`src/rtl/ringer_cadence_if.sv`:
```
// Control/status bundle between the alarm-control logic and the cadence generator.
// The master drives enable, mode and timing words; the slave returns buzzer drive and status.
interface ringer_cadence_if #(
    parameter int CNT_W  = 16,
    parameter int BEEP_W = 4
);
    logic              on;
    logic [1:0]        mode;
    logic [CNT_W-1:0]  half_period;
    logic [CNT_W-1:0]  on_len;
    logic [CNT_W-1:0]  off_len;
    logic [BEEP_W-1:0] burst_len;
    logic              sound;
    logic              active;
    logic              done;

    modport master (
        output on, mode, half_period, on_len, off_len, burst_len,
        input  sound, active, done
    );

    modport slave (
        input  on, mode, half_period, on_len, off_len, burst_len,
        output sound, active, done
    );
endinterface

```
`src/rtl/ringer_cadence.sv`:
```
// Purpose: square-wave alarm tone gated by continuous, pulsed or burst cadence.
// Latency: on sampled high -> sound/active high after the same edge; on low -> silent one edge later.
// Backpressure: none; level-controlled, configuration frozen from IDLE exit until IDLE re-entry.
module ringer_cadence #(
    parameter int CNT_W  = 16,
    parameter int BEEP_W = 4
) (
    input  logic           clk,
    input  logic           rst_n,
    ringer_cadence_if.slave bus
);
    localparam logic [1:0] S_IDLE = 2'b00;
    localparam logic [1:0] S_TONE = 2'b01;
    localparam logic [1:0] S_GAP  = 2'b10;
    localparam logic [1:0] S_HOLD = 2'b11;

    localparam logic [1:0] MODE_CONT  = 2'b00;
    localparam logic [1:0] MODE_BURST = 2'b10;
    localparam logic [1:0] MODE_RSVD  = 2'b11;

    localparam logic [CNT_W-1:0]  C_ONE = CNT_W'(1);
    localparam logic [BEEP_W-1:0] B_ONE = BEEP_W'(1);

    logic [1:0]        r_state;
    logic [1:0]        r_mode;
    logic [CNT_W-1:0]  r_hp;
    logic [CNT_W-1:0]  r_on_len;
    logic [CNT_W-1:0]  r_off_len;
    logic [BEEP_W-1:0] r_burst_len;
    logic [CNT_W-1:0]  r_tone_cnt;
    logic [CNT_W-1:0]  r_len_cnt;
    logic [CNT_W-1:0]  r_gap_cnt;
    logic [BEEP_W-1:0] r_beep_cnt;
    logic              r_sound;
    logic              r_done;

    logic [CNT_W-1:0]  w_hp_in;
    logic [CNT_W-1:0]  w_on_len_in;
    logic [CNT_W-1:0]  w_off_len_in;
    logic              w_tone_end;
    logic              w_len_end;
    logic              w_gap_end;
    logic              w_last_beep;

    // Zero timing words are promoted to 1 so every terminal compare below is reachable.
    assign w_hp_in      = (bus.half_period == '0) ? C_ONE : bus.half_period;
    assign w_on_len_in  = (bus.on_len      == '0) ? C_ONE : bus.on_len;
    assign w_off_len_in = (bus.off_len     == '0) ? C_ONE : bus.off_len;

    assign w_tone_end  = (r_tone_cnt == r_hp - C_ONE);
    assign w_len_end   = (r_len_cnt  == r_on_len - C_ONE);
    assign w_gap_end   = (r_gap_cnt  == r_off_len - C_ONE);
    assign w_last_beep = (r_beep_cnt == r_burst_len - B_ONE);

    always_ff @(posedge clk or negedge rst_n) begin
        if (!rst_n) begin
            r_state     <= S_IDLE;
            r_mode      <= MODE_CONT;
            r_hp        <= C_ONE;
            r_on_len    <= C_ONE;
            r_off_len   <= C_ONE;
            r_burst_len <= '0;
            r_tone_cnt  <= '0;
            r_len_cnt   <= '0;
            r_gap_cnt   <= '0;
            r_beep_cnt  <= '0;
            r_sound     <= 1'b0;
            r_done      <= 1'b0;
        end else begin
            r_done <= 1'b0;
            if (!bus.on) begin
                r_state    <= S_IDLE;
                r_sound    <= 1'b0;
                r_tone_cnt <= '0;
                r_len_cnt  <= '0;
                r_gap_cnt  <= '0;
                r_beep_cnt <= '0;
            end else begin
                case (r_state)
                    S_IDLE: begin
                        if (bus.mode != MODE_RSVD) begin
                            r_mode      <= bus.mode;
                            r_hp        <= w_hp_in;
                            r_on_len    <= w_on_len_in;
                            r_off_len   <= w_off_len_in;
                            r_burst_len <= bus.burst_len;
                            r_tone_cnt  <= '0;
                            r_len_cnt   <= '0;
                            r_gap_cnt   <= '0;
                            r_beep_cnt  <= '0;
                            if (bus.mode == MODE_BURST && bus.burst_len == '0) begin
                                r_state <= S_HOLD;
                                r_done  <= 1'b1;
                            end else begin
                                r_state <= S_TONE;
                                r_sound <= 1'b1;
                            end
                        end
                    end
                    S_TONE: begin
                        if (w_tone_end) begin
                            r_tone_cnt <= '0;
                            r_sound    <= ~r_sound;
                        end else begin
                            r_tone_cnt <= r_tone_cnt + C_ONE;
                        end
                        // Leaving TONE silences the output even if a toggle lands on this edge.
                        if (r_mode != MODE_CONT) begin
                            if (w_len_end) begin
                                r_len_cnt  <= '0;
                                r_tone_cnt <= '0;
                                r_sound    <= 1'b0;
                                if (r_mode == MODE_BURST && w_last_beep) begin
                                    r_state    <= S_HOLD;
                                    r_done     <= 1'b1;
                                    r_beep_cnt <= '0;
                                end else begin
                                    r_state <= S_GAP;
                                    if (r_mode == MODE_BURST)
                                        r_beep_cnt <= r_beep_cnt + B_ONE;
                                end
                            end else begin
                                r_len_cnt <= r_len_cnt + C_ONE;
                            end
                        end
                    end
                    S_GAP: begin
                        if (w_gap_end) begin
                            r_gap_cnt  <= '0;
                            r_state    <= S_TONE;
                            r_sound    <= 1'b1;
                            r_tone_cnt <= '0;
                            r_len_cnt  <= '0;
                        end else begin
                            r_gap_cnt <= r_gap_cnt + C_ONE;
                        end
                    end
                    default: begin
                        r_state <= S_HOLD;
                    end
                endcase
            end
        end
    end

    assign bus.sound  = r_sound;
    assign bus.active = (r_state == S_TONE);
    assign bus.done   = r_done;
endmodule

```
`src/flat_wrapper.sv`:
```
// flat-port wrapper written by rule: the top's interface ports become plain ports
module ringer_cadence_flat 
#(
    parameter int CNT_W  = 16,
    parameter int BEEP_W = 4
)
  (clk, rst_n, bus_on, bus_mode, bus_half_period, bus_on_len, bus_off_len, bus_burst_len, bus_sound, bus_active, bus_done);
  ringer_cadence_if #(.CNT_W(CNT_W), .BEEP_W(BEEP_W)) bus_i ();
  input  logic clk;
  input  logic rst_n;
  input wire logic [$bits(bus_i.on)-1:0] bus_on;
  input wire logic [$bits(bus_i.mode)-1:0] bus_mode;
  input wire logic [$bits(bus_i.half_period)-1:0] bus_half_period;
  input wire logic [$bits(bus_i.on_len)-1:0] bus_on_len;
  input wire logic [$bits(bus_i.off_len)-1:0] bus_off_len;
  input wire logic [$bits(bus_i.burst_len)-1:0] bus_burst_len;
  output wire logic [$bits(bus_i.sound)-1:0] bus_sound;
  output wire logic [$bits(bus_i.active)-1:0] bus_active;
  output wire logic [$bits(bus_i.done)-1:0] bus_done;
  assign bus_i.on = bus_on;
  assign bus_i.mode = bus_mode;
  assign bus_i.half_period = bus_half_period;
  assign bus_i.on_len = bus_on_len;
  assign bus_i.off_len = bus_off_len;
  assign bus_i.burst_len = bus_burst_len;
  assign bus_sound = bus_i.sound;
  assign bus_active = bus_i.active;
  assign bus_done = bus_i.done;
  ringer_cadence #(.CNT_W(CNT_W), .BEEP_W(BEEP_W)) u_core (.clk(clk), .rst_n(rst_n), .bus(bus_i));
endmodule
```
`config.mk`:
```
export PLATFORM = ihp-sg13g2
export DESIGN_NAME = ringer_cadence_flat
export DESIGN_NICKNAME = d
export VERILOG_FILES = /design/src/rtl/ringer_cadence_if.sv /design/src/rtl/ringer_cadence.sv /design/src/flat_wrapper.sv
export SDC_FILE = /design/constraint.sdc
export NUM_CORES = 1
export LEC_CHECK = 0
export ABC_CLOCK_PERIOD_IN_PS = 1730
export BUFFER_PORTS_ARGS = -buffer_cell sg13g2_buf_2
export CORE_ASPECT_RATIO = 0.5
export CORE_MARGIN = 20
export CORE_UTILIZATION = 34
export DETAILED_ROUTE_END_ITERATION = 10
export PLACE_DENSITY_LB_ADDON = 0.05
export SYNTH_ARGS = -nofsm -noshare
export SYNTH_HDL_FRONTEND = slang
export SYNTH_SLANG_ARGS = --single-unit
```
`constraint.sdc`:
```
create_clock -name clk -period 1.73 [get_ports clk]
set_clock_uncertainty 0.05 [all_clocks]
set_input_delay 0.173 -clock clk [delete_from_list [all_inputs] [get_ports clk]]
set_output_delay 0.173 -clock clk [all_outputs]
set_load 0.005 [all_outputs]
```
`ihp-sg13g2_excerpts/config.mk`:
```
# Excerpt of ihp-sg13g2/config.mk
# The design's config.mk overrides what is set with ?=.
export DONT_USE_CELLS += \
sg13g2_lgcp_1 \
sg13g2_sighold \
sg13g2_slgcp_1 \
sg13g2_dfrbp_2
export IO_PLACER_V ?= Metal2
export IO_PLACER_H ?= Metal3
export CORE_MARGIN ?= 17.5
export PLACE_DENSITY ?= 0.65
export MIN_ROUTING_LAYER    ?= Metal2
export MAX_ROUTING_LAYER    ?= Metal5
```
`ihp-sg13g2_excerpts/tech.lef`:
```
# Excerpt of ihp-sg13g2/lef/sg13g2_tech.lef
LAYER Metal2
  TYPE ROUTING ;
  DIRECTION VERTICAL ;
  PITCH 0.48 ;
  WIDTH 0.20 ;
END Metal2
LAYER Metal3
  TYPE ROUTING ;
  DIRECTION HORIZONTAL ;
  PITCH 0.42 ;
  WIDTH 0.20 ;
END Metal3
LAYER Metal4
  TYPE ROUTING ;
  DIRECTION VERTICAL ;
  PITCH 0.48 ;
  WIDTH 0.20 ;
END Metal4
LAYER Metal5
  TYPE ROUTING ;
  DIRECTION HORIZONTAL ;
  PITCH 0.42 ;
  WIDTH 0.20 ;
END Metal5
# Excerpt of ihp-sg13g2/lef/sg13g2_stdcell.lef
SITE CoreSite
  CLASS CORE ;
  SIZE 0.48 BY 3.78 ;
END CoreSite
```
`ihp-sg13g2_excerpts/setRC.tcl`:
```
# Excerpt of ihp-sg13g2/setRC.tcl
# kohm/um and pF/um, for estimates until the routed wires are extracted.
set_layer_rc -layer Metal2 -resistance 2.53519E-03 -capacitance 1.69121E-04
set_layer_rc -layer Metal3 -resistance 1.54329E-03 -capacitance 1.82832E-04
set_layer_rc -layer Metal4 -resistance 6.31424E-04 -capacitance 1.66454E-04
set_layer_rc -layer Metal5 -resistance 6.84051E-04 -capacitance 8.57431E-05
set_wire_rc -signal -resistance 2.07259E-03 -capacitance 1.73072E-04
set_wire_rc -clock -resistance 2.48603E-03 -capacitance 1.44812E-04
```
`ihp-sg13g2_excerpts/cells.lib`:
```
/* Parts of the Liberty data used for synthesis and timing (excerpt, values as in the source).
   Cells: for some kinds of gate, the type with the most instances after synthesis of the first run.
   Some cells of the worst setup path after synthesis of the first run are included. Some of that
   path's arcs have their delay table, with only the index points near the path's slews and loads.
   Other cells, attributes and tables are omitted. */
/* ihp-sg13g2/lib/sg13g2_stdcell_typ_1p20V_25C.lib */
library (sg13g2_stdcell_typ_1p20V_25C) {
  delay_model : table_lookup;
  capacitive_load_unit (1,pf);
  leakage_power_unit : "1pW";
  time_unit : "1ns";
  voltage_unit : "1V";
  nom_temperature : 25;
  nom_voltage : 1.2;
  operating_conditions (sg13g2_stdcell_typ_1p20V_25C) {
    process : 1;
    temperature : 25;
    voltage : 1.2;
  }
  lu_table_template (TIMING_DELAY_7x7ds1) {
    variable_1 : input_net_transition;
    variable_2 : total_output_net_capacitance;
  }
  cell (sg13g2_a21oi_2) {
    area : 14.5152;
    pin (Y) {
      direction : "output";
      function : "!((A1*A2)+B1)";
      max_capacitance : 0.6;
      timing () {
        related_pin : "A1";
        timing_sense : negative_unate;
        timing_type : combinational;
        cell_fall (TIMING_DELAY_7x7ds1) {
          index_1 ("0.0186, 0.0966");
          index_2 ("0.001, 0.0468");
          values ( \
            "0.0360945, 0.133629", \
            "0.0637239, 0.17566" \
          );
        }
      }
    }
    pin (A1) {
      direction : "input";
      capacitance : 0.00581304;
      rise_capacitance : 0.00575811;
      fall_capacitance : 0.00586796;
    }
    pin (A2) {
      direction : "input";
      capacitance : 0.00608028;
      rise_capacitance : 0.00617136;
      fall_capacitance : 0.0059892;
    }
    pin (B1) {
      direction : "input";
      capacitance : 0.00564011;
      rise_capacitance : 0.00578165;
      fall_capacitance : 0.00549856;
    }
  }
  cell (sg13g2_buf_8) {
    area : 23.5872;
    pin (X) {
      direction : "output";
      function : "A";
      max_capacitance : 2.4;
      timing () {
        related_pin : "A";
        timing_sense : positive_unate;
        timing_type : combinational;
        cell_fall (TIMING_DELAY_7x7ds1) {
          index_1 ("0.0186, 0.0966");
          index_2 ("0.001, 0.1872");
          values ( \
            "0.0630408, 0.128584", \
            "0.100198, 0.166951" \
          );
        }
      }
    }
    pin (A) {
      direction : "input";
      capacitance : 0.00856578;
      rise_capacitance : 0.00870885;
      fall_capacitance : 0.00842272;
    }
  }
  cell (sg13g2_dfrbpq_1) {
    area : 48.9888;
    cell_leakage_power : 510.516;
    pin (Q) {
      direction : "output";
      function : "IQ";
      max_capacitance : 0.3;
      timing () {
        related_pin : "CLK";
        timing_sense : non_unate;
        timing_type : rising_edge;
        cell_fall (TIMING_DELAY_7x7ds1) {
          index_1 ("0.0186, 0.0966");
          index_2 ("0.001, 0.0234");
          values ( \
            "0.154285, 0.209118", \
            "0.191894, 0.246853" \
          );
        }
      }
    }
    pin (CLK) {
      direction : "input";
      capacitance : 0.00276968;
      rise_capacitance : 0.00296935;
      fall_capacitance : 0.00253673;
    }
    pin (D) {
      direction : "input";
      capacitance : 0.00141962;
      rise_capacitance : 0.00140953;
      fall_capacitance : 0.00142972;
    }
    pin (RESET_B) {
      direction : "input";
      capacitance : 0.00508666;
      rise_capacitance : 0.00509659;
      fall_capacitance : 0.00507838;
    }
    ff (IQ,IQN) {
      clear : "RESET_B'";
      clocked_on : "CLK";
      next_state : "D";
    }
  }
  cell (sg13g2_mux2_1) {
    area : 18.144;
    cell_leakage_power : 246.339;
    pin (X) {
      direction : "output";
      function : "(!S*A0)+(S*A1)";
      max_capacitance : 0.3;
    }
    pin (A0) {
      direction : "input";
      capacitance : 0.00278055;
      rise_capacitance : 0.00282301;
      fall_capacitance : 0.00273808;
    }
    pin (A1) {
      direction : "input";
      capacitance : 0.00288461;
      rise_capacitance : 0.0029269;
      fall_capacitance : 0.00284232;
    }
    pin (S) {
      direction : "input";
      capacitance : 0.00505031;
      rise_capacitance : 0.00509659;
      fall_capacitance : 0.00500403;
    }
  }
  cell (sg13g2_nor2_1) {
    area : 7.2576;
    cell_leakage_power : 82.9235;
    pin (Y) {
      direction : "output";
      function : "!(A+B)";
      max_capacitance : 0.3;
    }
    pin (A) {
      direction : "input";
      capacitance : 0.00304068;
      rise_capacitance : 0.00301218;
      fall_capacitance : 0.00306918;
    }
    pin (B) {
      direction : "input";
      capacitance : 0.00291906;
      rise_capacitance : 0.00299277;
      fall_capacitance : 0.00284534;
    }
  }
  cell (sg13g2_nor4_2) {
    area : 21.7728;
    pin (Y) {
      direction : "output";
      function : "!(A+B+C+D)";
      max_capacitance : 0.6;
      timing () {
        related_pin : "D";
        timing_sense : negative_unate;
        timing_type : combinational;
        cell_rise (TIMING_DELAY_7x7ds1) {
          index_1 ("0.0186, 0.0966");
          index_2 ("0.001, 0.0468");
          values ( \
            "0.0622659, 0.339914", \
            "0.0865372, 0.365531" \
          );
        }
      }
    }
    pin (A) {
      direction : "input";
      capacitance : 0.00575888;
      rise_capacitance : 0.00569235;
      fall_capacitance : 0.0058254;
    }
    pin (B) {
      direction : "input";
      capacitance : 0.00571716;
      rise_capacitance : 0.00569981;
      fall_capacitance : 0.0057345;
    }
    pin (C) {
      direction : "input";
      capacitance : 0.00567206;
      rise_capacitance : 0.00570015;
      fall_capacitance : 0.00564397;
    }
    pin (D) {
      direction : "input";
      capacitance : 0.00553397;
      rise_capacitance : 0.00571868;
      fall_capacitance : 0.00534926;
    }
  }
  cell (sg13g2_o21ai_1) {
    area : 9.072;
    cell_leakage_power : 126.64;
    pin (Y) {
      direction : "output";
      function : "!((A1+A2)*B1)";
      max_capacitance : 0.3;
      timing () {
        related_pin : "A1";
        timing_sense : negative_unate;
        timing_type : combinational;
        cell_rise (TIMING_DELAY_7x7ds1) {
          index_1 ("0.0186, 0.0966");
          index_2 ("0.001, 0.0234");
          values ( \
            "0.0668415, 0.223627", \
            "0.0953483, 0.256032" \
          );
        }
      }
    }
    pin (A1) {
      direction : "input";
      capacitance : 0.00337155;
      rise_capacitance : 0.00346418;
      fall_capacitance : 0.00327892;
    }
    pin (A2) {
      direction : "input";
      capacitance : 0.0033406;
      rise_capacitance : 0.00352754;
      fall_capacitance : 0.00315366;
    }
    pin (B1) {
      direction : "input";
      capacitance : 0.00320963;
      rise_capacitance : 0.00329962;
      fall_capacitance : 0.00311964;
    }
  }
  cell (sg13g2_or2_1) {
    area : 9.072;
    pin (X) {
      direction : "output";
      function : "(A+B)";
      max_capacitance : 0.3;
      timing () {
        related_pin : "A";
        timing_sense : positive_unate;
        timing_type : combinational;
        cell_fall (TIMING_DELAY_7x7ds1) {
          index_1 ("0.0966, 0.174, 0.3294");
          index_2 ("0.001, 0.0234, 0.039");
          values ( \
            "0.122088, 0.187558, 0.223618", \
            "0.142595, 0.209748, 0.246085", \
            "0.172335, 0.242905, 0.279786" \
          );
        }
      }
    }
    pin (A) {
      direction : "input";
      capacitance : 0.00246875;
      rise_capacitance : 0.0024593;
      fall_capacitance : 0.00247819;
    }
    pin (B) {
      direction : "input";
      capacitance : 0.00229712;
      rise_capacitance : 0.00234896;
      fall_capacitance : 0.00224527;
    }
  }
}
```
======== The excerpt's cells in the synthesized netlist of the first run ========
cells by type
  cell type         number  area of all instances (um^2)
  dfrbpq_1          110     5388.8
  nor2_1            68      493.5
  mux2_1            60      1088.6
  o21ai_1           60      544.3
  or2_1             10      90.7
  buf_8             6       141.5
  a21oi_2           4       58.1
  nor4_2            2       43.5
  other types (29)  457     4546.5
  all cells         777     12395.6

======== Slew, load and delay along the worst setup path after synthesis of the first run ========
Ideal clock, no wire load.
start of the path
  path type ............................... reg-to-reg
  launch clock arrival .................... 0.0000 ns
arc by arc
  cell type  timing arc  edges       slew at the input (ns)  load capacitance (pF)  cell delay (ns)
  dfrbpq_1   CLK->Q      rise->fall  0.0000                  0.0084                 0.1635
  buf_8      A->X        fall->fall  0.0358                  0.0193                 0.0777
  or4_1      B->X        fall->fall  0.0234                  0.0136                 0.2318
  nor4_2     D->Y        fall->rise  0.0758                  0.0060                 0.1105
  o21ai_1    B1->Y       rise->fall  0.1172                  0.0030                 0.0647
  a221oi_1   A2->Y       fall->rise  0.0476                  0.0026                 0.1437
  and4_1     D->X        rise->rise  0.1025                  0.0087                 0.1979
  buf_8      A->X        rise->rise  0.0607                  0.0175                 0.0828
  a21oi_2    A1->Y       rise->fall  0.0242                  0.0308                 0.1022
  or2_1      A->X        fall->fall  0.1094                  0.0084                 0.1473
  buf_8      A->X        fall->fall  0.0446                  0.0306                 0.0859
  buf_16     A->X        fall->fall  0.0278                  0.0312                 0.0729
  o21ai_1    A1->Y       fall->rise  0.0221                  0.0030                 0.0820
  a21oi_1    A1->Y       rise->fall  0.0746                  0.0014                 0.0624
end of the path
  data arrival time ....................... 1.6252 ns
  required time ........................... 1.5547 ns
  slack ................................... -0.0705 ns

==> results of run 1 <==
## kinds of logic (layout without fill, tap and decap cells)
kind of cell | after synthesis | after routing | share of synthesized area
AOI/OAI and AO/OA | 110 | 110 | 0.08794
xor gates and xnor gates | 54 | 54 | 0.06323
buffers and inverters | 89 | 324 | 0.06148
DFF | 110 | 110 | 0.4347
muxes | 60 | 60 | 0.08782
and+or+nand+nor | 354 | 354 | 0.2648
## how the worst max path moves through the flow
| stage | startpoint | endpoint | slack, ns | cells after the start |
|---|---|---|---|---|
| 2_1_floorplan | u_core.r_off_len[6] | u_core.r_len_cnt[15] | -0.005 | 13 |
| 3_3_place_gp | u_core.r_on_len[4] | u_core.r_beep_cnt[2] | -0.17 | 10 |
| 3_5_place_dp | u_core.r_on_len[4] | u_core.r_beep_cnt[2] | -0.17 | 10 |
| 4_1_cts | u_core.r_off_len[7] | u_core.r_len_cnt[14] | -0.12 | 10 |
| 5_1_grt | u_core.r_off_len[7] | u_core.r_gap_cnt[4] | -0.22 | 14 |
| 6_report | u_core.r_off_len[7] | u_core.r_gap_cnt[4] | -0.11 | 15 |
## worst reg2reg max path: stages, from the launching register on
cell and delay (ns):
dfrbpq_1 0.18, or4_1 0.24, buf_2 0.10, buf_1 0.07, nor3_2 0.06, and2_1 0.11, buf_1 0.08, a221oi_1 0.08
and4_2 0.15, buf_2 0.09, a21o_1 0.13, buf_8 0.10, buf_1 0.07, o21ai_1 0.08, nand2_1 0.07, o21ai_1 0.04
## stage by stage
step	power, mW	hold WS, ns	util
6_report	8.321	0.02475	0.4332
2_1_floorplan	5.465	0.2186	-
5_1_grt	8.725	0.001109	0.4332
3_3_place_gp	6.067	0.2537	0.3865
4_1_cts	8.359	0.0005518	0.4260
3_5_place_dp	6.086	0.2564	0.3865
## registers in the layout, indices dropped and copies added (netlist names)
register            count
u_core.bus.done         1
u_core.bus.sound        1
u_core.r_beep_cnt       4
u_core.r_burst_len      4
u_core.r_gap_cnt       16
u_core.r_hp            16
u_core.r_len_cnt       16
u_core.r_mode           2
u_core.r_off_len       16
u_core.r_on_len        16
u_core.r_state          2
u_core.r_tone_cnt      16
## final cells by class
type,instances,area share
clock inverters,2,0.0007041
clock buffers,17,0.04846
flip-flops and latches,110,0.3487
inverters,35,0.01267
repair buffers,270,0.1692
multi-input cells,578,0.4202
## routing by layer
metal,track usage,vias up,wire length (um)
Metal3,0.1036,48,11330
Metal4,0.0007968,0,270
Metal5,0,-,0
Metal1,-,3249,-
Metal2,0.1587,2662,14530
## power groups by stage
stage	registers (mW)	logic, mW	clock network (mW)
2_1_floorplan	4.25	1.21	0
3_3_place_gp	4.28	1.79	0
3_5_place_dp	4.28	1.80	0
4_1_cts	4.26	1.89	2.21
5_1_grt	4.31	2.12	2.30
6_report	4.26	1.92	2.15
## repair_timing
item	in CTS	in global routing
gates resized for setup	37	28
setup buffers	16	9
pin swaps	54	26
hold buffers	23	4
setup endpoints to repair	53	56
hold endpoints to repair	23	4
## synthesized netlist by cell type (2+ instances only)
cell / n
nor3_2: 2
buf_1: 35
or2_1: 10
nand2_1: 55
nor4_1: 29
mux2_1: 60
and4_1: 7
buf_2: 8
nand3_1: 26
or4_1: 3
xnor2_1: 34
nor4_2: 2
a21oi_2: 4
inv_1: 35
a22oi_1: 10
nor2b_1: 28
a21o_1: 10
buf_8: 6
nor2_1: 68
and3_2: 2
xor2_1: 20
a21oi_1: 23
and2_1: 12
dfrbpq_1: 110
nor2_2: 5
nand4_1: 21
buf_4: 4
and3_1: 6
or3_1: 9
nor3_1: 40
o21ai_1: 60
nand3b_1: 9
nand2b_1: 18
a221oi_1: 3
==> flow_summary_export.csv, run 1 <==
group,metric,value,unit
outcome,status,"complete, but fails checks",
outcome,violations,"max-fanout violations, negative setup slack",
power_and_ir_drop,internal_power,6.431,mW
route,drt_iter0_markers,240,
hold_path,min-delay-start,"bus_on_len[5]",
power_and_ir_drop,comb_power_share,0.230,
setup_path,regToRegStartpoint,"u_core.r_off_len[7]",
global_route,grt_remaining_overflow,0,
die,taps,0,
timing,hold_viol_final,0,
setup_path,endpoint_kind,"register",
synthesis,synthTopCellsByArea,"dfrbpq_1 (43%), mux2_1 (8.8%), o21ai_1 (4.4%)",
synthesis,ys.warnings.count,1,
synthesis,syn_avg_cell_area,15.95,um2
clocking,cts_buffers,17,
die,rows,35,
finish,seqCellArea,5392,um2
timing,final.min_clock_period,1.836,ns
route,drc,0,
power_and_ir_drop,ir_worst_vdd,7.811,mV
die,core,35690,um2
finish,syn_to_final_growth,24.74,%
clocking,cts.root.buffer_cell,"buf_8",
die,fp.dieW,310.0,um
place,place_ws,-0.1720,ns
setup_path,cp_cell_sequence,"or4_1 > buf_2 > buf_1 > nor3_2 > and2_1 > buf_1 > a221oi_1 > and4_2 > buf_2 > a21o_1 > buf_8 > buf_1 > o21ai_1 > nand2_1 > o21ai_1",
setup_path,worstPathRequired,1.86,ns
synthesis,synth-seq-cells,110,
clocking,cts_tree,"built",
setup_path,start_kind,"register",
route,drtPass1Iterations,4,
finish,final_layout_size_suffix_gt1_frac,0.1779,
finish,nets,1069,
route,vias,5959,
route,avgViaCountPerCell,5.888,
synthesis,yosysSeqAreaShare,0.4347,
setup_path,path_delay_family,"simple AND/OR/NAND/NOR gates",
job,drv_cap,0,
timing,max_clock_freq,544.7,MHz
timing,worst-slew-pin-transition,0.4350,ns
timing,drv_slew,0,
clocking,ctsHtreeMaxLevel,4,
power_and_ir_drop,switching_share,0.2269,
timing,tns,-3.254,ns
power_and_ir_drop,p_leak,1347,nW
route,antenna_left,0,
die,dieArea,54260,um2
die,io_pins,60,
power_and_ir_drop,clkPwrFrac,0.258,
global_route,grt_pass1_vias,6305,
setup_path,r2r_cells,15,
finish,antenna_cells,0,
timing,worst_slack,-0.1058,ns
finish,mostFrequentLayoutCells,"buf_1 (145), dfrbpq_1 (108), buf_2 (80), mux2_1 (60), o21ai_1 (60)",
route,wl,26.13,mm
die,start_util,0.3473,
finish,final_cells,1012,
place,placed_area,13790,um2
finish,final_common_cell,"buf_1",
global_route,grt_max_degree,17,
hold_path,hold_path.class,"primary input to register",
global_route,antenna_found_initial,0,
synthesis,ys.flop_type,"dfrbpq_1",
power_and_ir_drop,p_sw,1.888,mW
setup_path,max_stage_delay,0.24,ns
clocking,cts_buffer_depth,2,
place,post-dp-hpwl,20.22,mm
finish,multi_input_area,6497,um2
route,wl_per_cell,25.82,um
setup_path,rrSetupSlack,-0.11,ns
timing,finalSetupViolCount,47,
hold_path,hold_depth,2,
synthesis,synth.cell_area,12400,um2
place,dp_cells,949,
setup_path,cp_num_buf_inv,6,
clocking,clock_latency,0.30,ns
setup_path,crit_top_cell,"buf_1",
synthesis,syn-num-nets,834,
setup_path,worstReg2RegEnd,"u_core.r_gap_cnt[4]",
finish,final_area,15460,um2
place,place.port_buffers,59,
global_route,grt_first_pass_wirelength,41.05,mm
place,place_congestion,0.4625,
timing,rsz0062_at_grt,"true",
synthesis,yosysUniqueCellTypes,37,
clocking,numClockSinks,110,
setup_path,path_max_fanout,8,
clocking,clk_pin_slew,0.03,ns
hold_path,hold_end,"u_core.r_on_len[5]",
setup_path,arrival,1.96,ns
global_route,grt_usage,0.06421,
setup_path,crit_type,"register to register",
setup_path,worst_path_max_delay_cell,"or4_1",
power_and_ir_drop,seq_power_share,0.512,
finish,fillers,2206,
timing,finalCritPeriodShare,1.061,
timing,slew_headroom,0.8265,
synthesis,yosys.area.top_type,"dfrbpq_1",
die,fp.dieH,175.0,um
synthesis,syn_inst,777,
power_and_ir_drop,powerDensity,538.1,nW/um2
synthesis,synth_top_area_share,0.4347,
timing,drv_fanout,1,
(Power assumes the default switching activity.)
==> inputs of run 2 (changes only) <==
--- a/config.mk
+++ b/config.mk
@@ -11,7 +11,7 @@
 export CORE_MARGIN = 20
 export CORE_UTILIZATION = 34
 export DETAILED_ROUTE_END_ITERATION = 10
-export PLACE_DENSITY_LB_ADDON = 0.05
+export PLACE_DENSITY = 0.63
 export SYNTH_ARGS = -nofsm -noshare
 export SYNTH_HDL_FRONTEND = slang
 export SYNTH_SLANG_ARGS = --single-unit
==> flow_summary_export.csv, run 2 (same netlist as run 1, synthesis figures left out) <==
group,metric,value,unit
setup_path,endpoint_kind,"register",
timing,max_clock_freq,556.5,MHz
power_and_ir_drop,p_leak,1378,nW
outcome,status,"complete, but fails checks",
global_route,antenna_found_initial,0,
setup_path,arrival,1.93,ns
timing,slew_headroom,0.8231,
route,wl,24.57,mm
route,drt_iter0_markers,238,
finish,final_layout_size_suffix_gt1_frac,0.1814,
timing,finalCritPeriodShare,1.039,
clocking,clock_latency,0.30,ns
setup_path,start_kind,"register",
timing,worst_slack,-0.06684,ns
timing,drv_fanout,1,
finish,fillers,2178,
die,fp.dieW,310.0,um
power_and_ir_drop,powerDensity,548.5,nW/um2
hold_path,hold_path.class,"primary input to register",
clocking,cts_buffer_depth,2,
outcome,violations,"max-fanout violations, negative setup slack",
timing,rsz0062_at_grt,"true",
setup_path,worst_path_max_delay_cell,"and4_2",
clocking,clk_pin_slew,0.03,ns
die,fp.dieH,175.0,um
power_and_ir_drop,ir_worst_vdd,11.11,mV
finish,antenna_cells,0,
timing,drv_slew,0,
clocking,cts_tree,"built",
power_and_ir_drop,p_total,8.235,mW
timing,final.min_clock_period,1.797,ns
clocking,cts.root.buffer_cell,"buf_8",
die,dieArea,54260,um2
finish,syn_to_final_growth,21.12,%
route,vias,5982,
job,drv_cap,0,
global_route,grt_max_degree,17,
finish,final_common_cell,"buf_1",
clocking,cts_buffers,17,
place,place_congestion,0.4645,
timing,finalSetupViolCount,31,
die,io_pins,60,
setup_path,cp_cell_sequence,"or4_1 > buf_2 > nor3_2 > nand4_1 > nand3b_1 > and4_2 > a21oi_2 > nor4_1 > xnor2_1 > nor2_1",
global_route,grt_usage,0.05926,
route,drc,0,
die,core,35690,um2
route,antenna_left,0,
clocking,numClockSinks,110,
global_route,grt_first_pass_wirelength,38.81,mm
setup_path,worstPathRequired,1.87,ns
global_route,grt_pass1_vias,6032,
timing,holdWs,0.02245,ns
clocking,ctsHtreeMaxLevel,4,
setup_path,path_max_fanout,4,
place,place.port_buffers,59,
global_route,grt_remaining_overflow,0,
place,post-dp-hpwl,19.05,mm
finish,mostFrequentLayoutCells,"buf_1 (120), dfrbpq_1 (108), buf_2 (75), mux2_1 (60), o21ai_1 (60)",
timing,tns,-1.067,ns
setup_path,crit_type,"register to register",
finish,post-route-util,0.4207,
die,rows,35,
timing,worst-slew-pin-transition,0.4436,ns
setup_path,max_stage_delay,0.24,ns
route,avgViaCountPerCell,6.167,
die,taps,0,
die,start_util,0.3473,
route,wl_per_cell,25.33,um
route,drtPass1Iterations,4,
timing,hold_viol_final,0,
finish,nets,1027,
==> run 2: cell types whose count changed in the layout (fill, tap and decap cells not counted), moves of 3 or more <==
| cell | before | now |
|---|---|---|
| buf_1 | 145 | 120 |
| buf_2 | 80 | 75 |
| dlygate4sd3_1 | 27 | 14 |
| nor4_1 | 21 | 24 |
| nor4_2 | 10 | 7 |
==> run 2: worst paths after layout <==
path                                    endpoint  cells after the start  slack (ns)                start
max                        u_core.r_tone_cnt[13]                     10       -0.07  u_core.r_off_len[8]
min                               u_core.r_hp[6]                      3        0.02   bus_half_period[6]
max reg2reg                u_core.r_tone_cnt[13]                     10       -0.07  u_core.r_off_len[8]
min reg2reg                     u_core.r_mode[0]                      2        0.26     u_core.r_mode[0]
max in group asynchronous     u_core.r_on_len[6]                      4        1.02                rst_n
min in group asynchronous   u_core.r_off_len[11]                      1        0.09                rst_n
==> run 2: where the power goes <==
part | internal, mW | switching [mW]
clock | 1.39 | 0.745
sequential | 4.04 | 0.233
combinational | 0.956 | 0.876
total | 6.38 | 1.85
==> run 2: what timing repair did <==
| item | in CTS | in global routing |
|---|---|---|
| setup buffers | 12 | 15 |
| endpoints found under the hold margin | 11 | 3 |
| resized for setup | 27 | 39 |
| hold buffers | 11 | 3 |
| endpoints found under the setup margin | 39 | 56 |
| cloned | 0 | 0 |
| pin swaps | 36 | 51 |
==> run 2: final cells by class <==
cell class,instances,area (um2),share of cell area
Sequential cell,110,5392,0.3592
Clock buffer,17,749.3,0.04991
Timing Repair Buffer,228,2192,0.1460
Clock inverter,2,10.89,0.0007251
Inverter,35,190.5,0.01269
Multi-Input combinational cell,578,6479,0.4315
==> run 2: metrics by stage <==
step | cell area (um2) | setup slack (ns) | std cells
final | 15010 | -0.06684 | 970
after global routing | 15010 | -0.1882 | 970
after CTS | 14660 | -0.06359 | 954
after detailed placement | 13450 | -0.09937 | 912
after global placement | 13450 | -0.07976 | 912
after floorplan | 12410 | -0.005259 | 777
==> run 2: routing by layer <==
layer | vias to the layer above | part of all wire | wire (um) | track usage
Metal5 | - | 0 | 0 | 0
Metal1 | 3172 | - | - | -
Metal3 | 112 | 0.40 | 9763 | 0.08805
Metal2 | 2698 | 0.58 | 14230 | 0.1570
Metal4 | 0 | 0.024 | 582 | 0
==> run 2: worst max-delay path, delay by kind of cell, from the launching register on <==
kind                   cells  cell delay [ns]
AND/OR/NAND/NOR            7             1.04
flip-flops                 1             0.18
AO/OA/AOI/OAI              1             0.17
XOR/XNOR                   1             0.14
buffers and inverters      1             0.10
==> inputs of run 3 (changes only) <==
--- a/config.mk
+++ b/config.mk
@@ -7,7 +7,7 @@
 export LEC_CHECK = 0
 export ABC_CLOCK_PERIOD_IN_PS = 1730
 export BUFFER_PORTS_ARGS = -buffer_cell sg13g2_buf_2
-export CORE_ASPECT_RATIO = 0.5
+export CORE_ASPECT_RATIO = 0.9
 export CORE_MARGIN = 20
 export CORE_UTILIZATION = 34
 export DETAILED_ROUTE_END_ITERATION = 10
==> flow_summary_export.csv, run 3 (same netlist as run 1, synthesis figures left out) <==
group,metric,value,unit
clocking,cts_tree,"built",
place,dp_cells,914,
die,dieArea,53360,um2
die,fp.dieH,221.1,um
setup_path,endpoint_kind,"register",
timing,tns,-1.801,ns
timing,rsz0062_at_grt,"true",
route,wl,23.92,mm
clocking,cts_buffers,17,
setup_path,arrival,1.93,ns
die,io_pins,60,
place,place.port_buffers,59,
global_route,grt_pass1_vias,6073,
power_and_ir_drop,ir_worst_vdd,14.19,mV
route,drtPass1Iterations,4,
clocking,clock_latency,0.30,ns
timing,drv_fanout,1,
timing,drv_slew,0,
clocking,cts_buffer_depth,2,
route,highest_layer,"Metal4",
finish,mostFrequentLayoutCells,"buf_1 (125), dfrbpq_1 (105), buf_2 (75), mux2_1 (60), o21ai_1 (60)",
setup_path,path_max_fanout,4,
timing,worst_slack,-0.07944,ns
setup_path,worstPathRequired,1.85,ns
timing,max_clock_freq,552.7,MHz
route,avgViaCountPerCell,6.011,
route,vias,5897,
clocking,numClockSinks,110,
route,wl_metal3,10.40,mm
global_route,grt_first_pass_wirelength,38.10,mm
global_route,grt_max_degree,17,
outcome,violations,"max-fanout violations, negative setup slack",
timing,finalCritPeriodShare,1.046,
setup_path,crit_type,"register to register",
setup_path,rrSetupSlack,-0.08,ns
timing,final.min_clock_period,1.809,ns
setup_path,start_kind,"register",
finish,syn_to_final_growth,21.53,%
hold_path,hold_path.class,"primary input to register",
clocking,ctsHtreeMaxLevel,4,
global_route,grt_remaining_overflow,0,
die,taps,0,
route,drc,0,
route,wl_metal4,552,um
clocking,cts.root.buffer_cell,"buf_8",
global_route,grt_usage,0.06080,
route,antenna_left,0,
power_and_ir_drop,p_leak,1374,nW
route,drt_iter0_markers,236,
route,wl_per_cell,24.39,um
finish,antenna_cells,0,
timing,holdWs,0.02311,ns
place,post-dp-hpwl,18.64,mm
global_route,antenna_found_initial,0,
finish,nets,1038,
timing,worst-slew-pin-transition,0.3176,ns
finish,final_cells,981,
job,drv_cap,0,
die,core,35650,um2
route,wl_metal2,12.97,mm
timing,hold_viol_final,0,
place,place_congestion,0.4888,
power_and_ir_drop,powerDensity,541.3,nW/um2
outcome,status,"complete, but fails checks",
die,fp.dieW,241.3,um
finish,final_layout_size_suffix_gt1_frac,0.1682,
clocking,clk_pin_slew,0.03,ns
die,start_util,0.3478,
timing,finalSetupViolCount,40,
die,rows,47,
timing,slew_headroom,0.8733,
finish,final_common_cell,"buf_1",
run 3: changes by cell type in the layout (fill, tap and decap cells not counted), sizes merged:
cell	change
dlygate4sd3	+13
buf	-2
run 3: final timing paths:
kind | start | end | depth (start not counted)
worst max-delay path | u_core.r_off_len[5] | u_core.r_len_cnt[4] | 12
worst min-delay path | bus_burst_len[1] | u_core.r_burst_len[1] | 2
worst max register to register | u_core.r_off_len[5] | u_core.r_len_cnt[4] | 12
max in group asynchronous | rst_n | u_core.r_on_len[0] | 3
worst min register to register | u_core.r_mode[0] | u_core.r_mode[0] | 2
min in group asynchronous | rst_n | u_core.r_gap_cnt[7] | 2
run 3: critical path: stages (launching register included):
cell and delay (ns):
dfrbpq_1 0.17, or4_1 0.22, buf_1 0.08, nor4_2 0.11, o21ai_1 0.07, a221oi_1 0.15, and4_2 0.25, a21oi_2 0.10
buf_1 0.09, nor2_2 0.11, buf_2 0.12, nor2_2 0.03, nor4_2 0.13
run 3: timing repair:
item                                    in CTS  in global routing
setup buffers                               11                 13
hold buffers                                20                  7
gates resized for setup                     29                 28
pin swaps                                   40                 23
hold endpoints to repair                    20                  7
endpoints found under the setup margin      44                 55
run 3: report_power, final:
part	internal (mW)	switching, mW
Clock	1.39	0.720
Combinational	0.934	0.844
Sequential	4.04	0.231
run 3: final cells by class:
cell class	count	area [um2]
fill	2165	20580
multi-input combinational	578	6441
sequential	110	5398
timing repair buffer	239	2275
clock buffer	17	749.3
inverter	35	190.5
clock inverter	2	10.89
run 3: routing by layer:
metal | vias up | global-route usage
Metal1 | 3201 | -
Metal2 | 2607 | 0.1517
Metal3 | 89 | 0.09755
Metal4 | 0 | 0
Metal5 | - | 0
run 3: through the flow:
step                      power (mW)  instance area, um2  setup slack, ns    util
after floorplan                5.465               12410        -0.005259       -
after global placement         5.937               13430         -0.08524  0.3768
after detailed placement       5.967               13430         -0.08856  0.3768
after CTS                      8.159               14740         -0.05434  0.4135
after global routing           8.537               15070          -0.1798  0.4226
final                          8.155               15070         -0.07944  0.4226
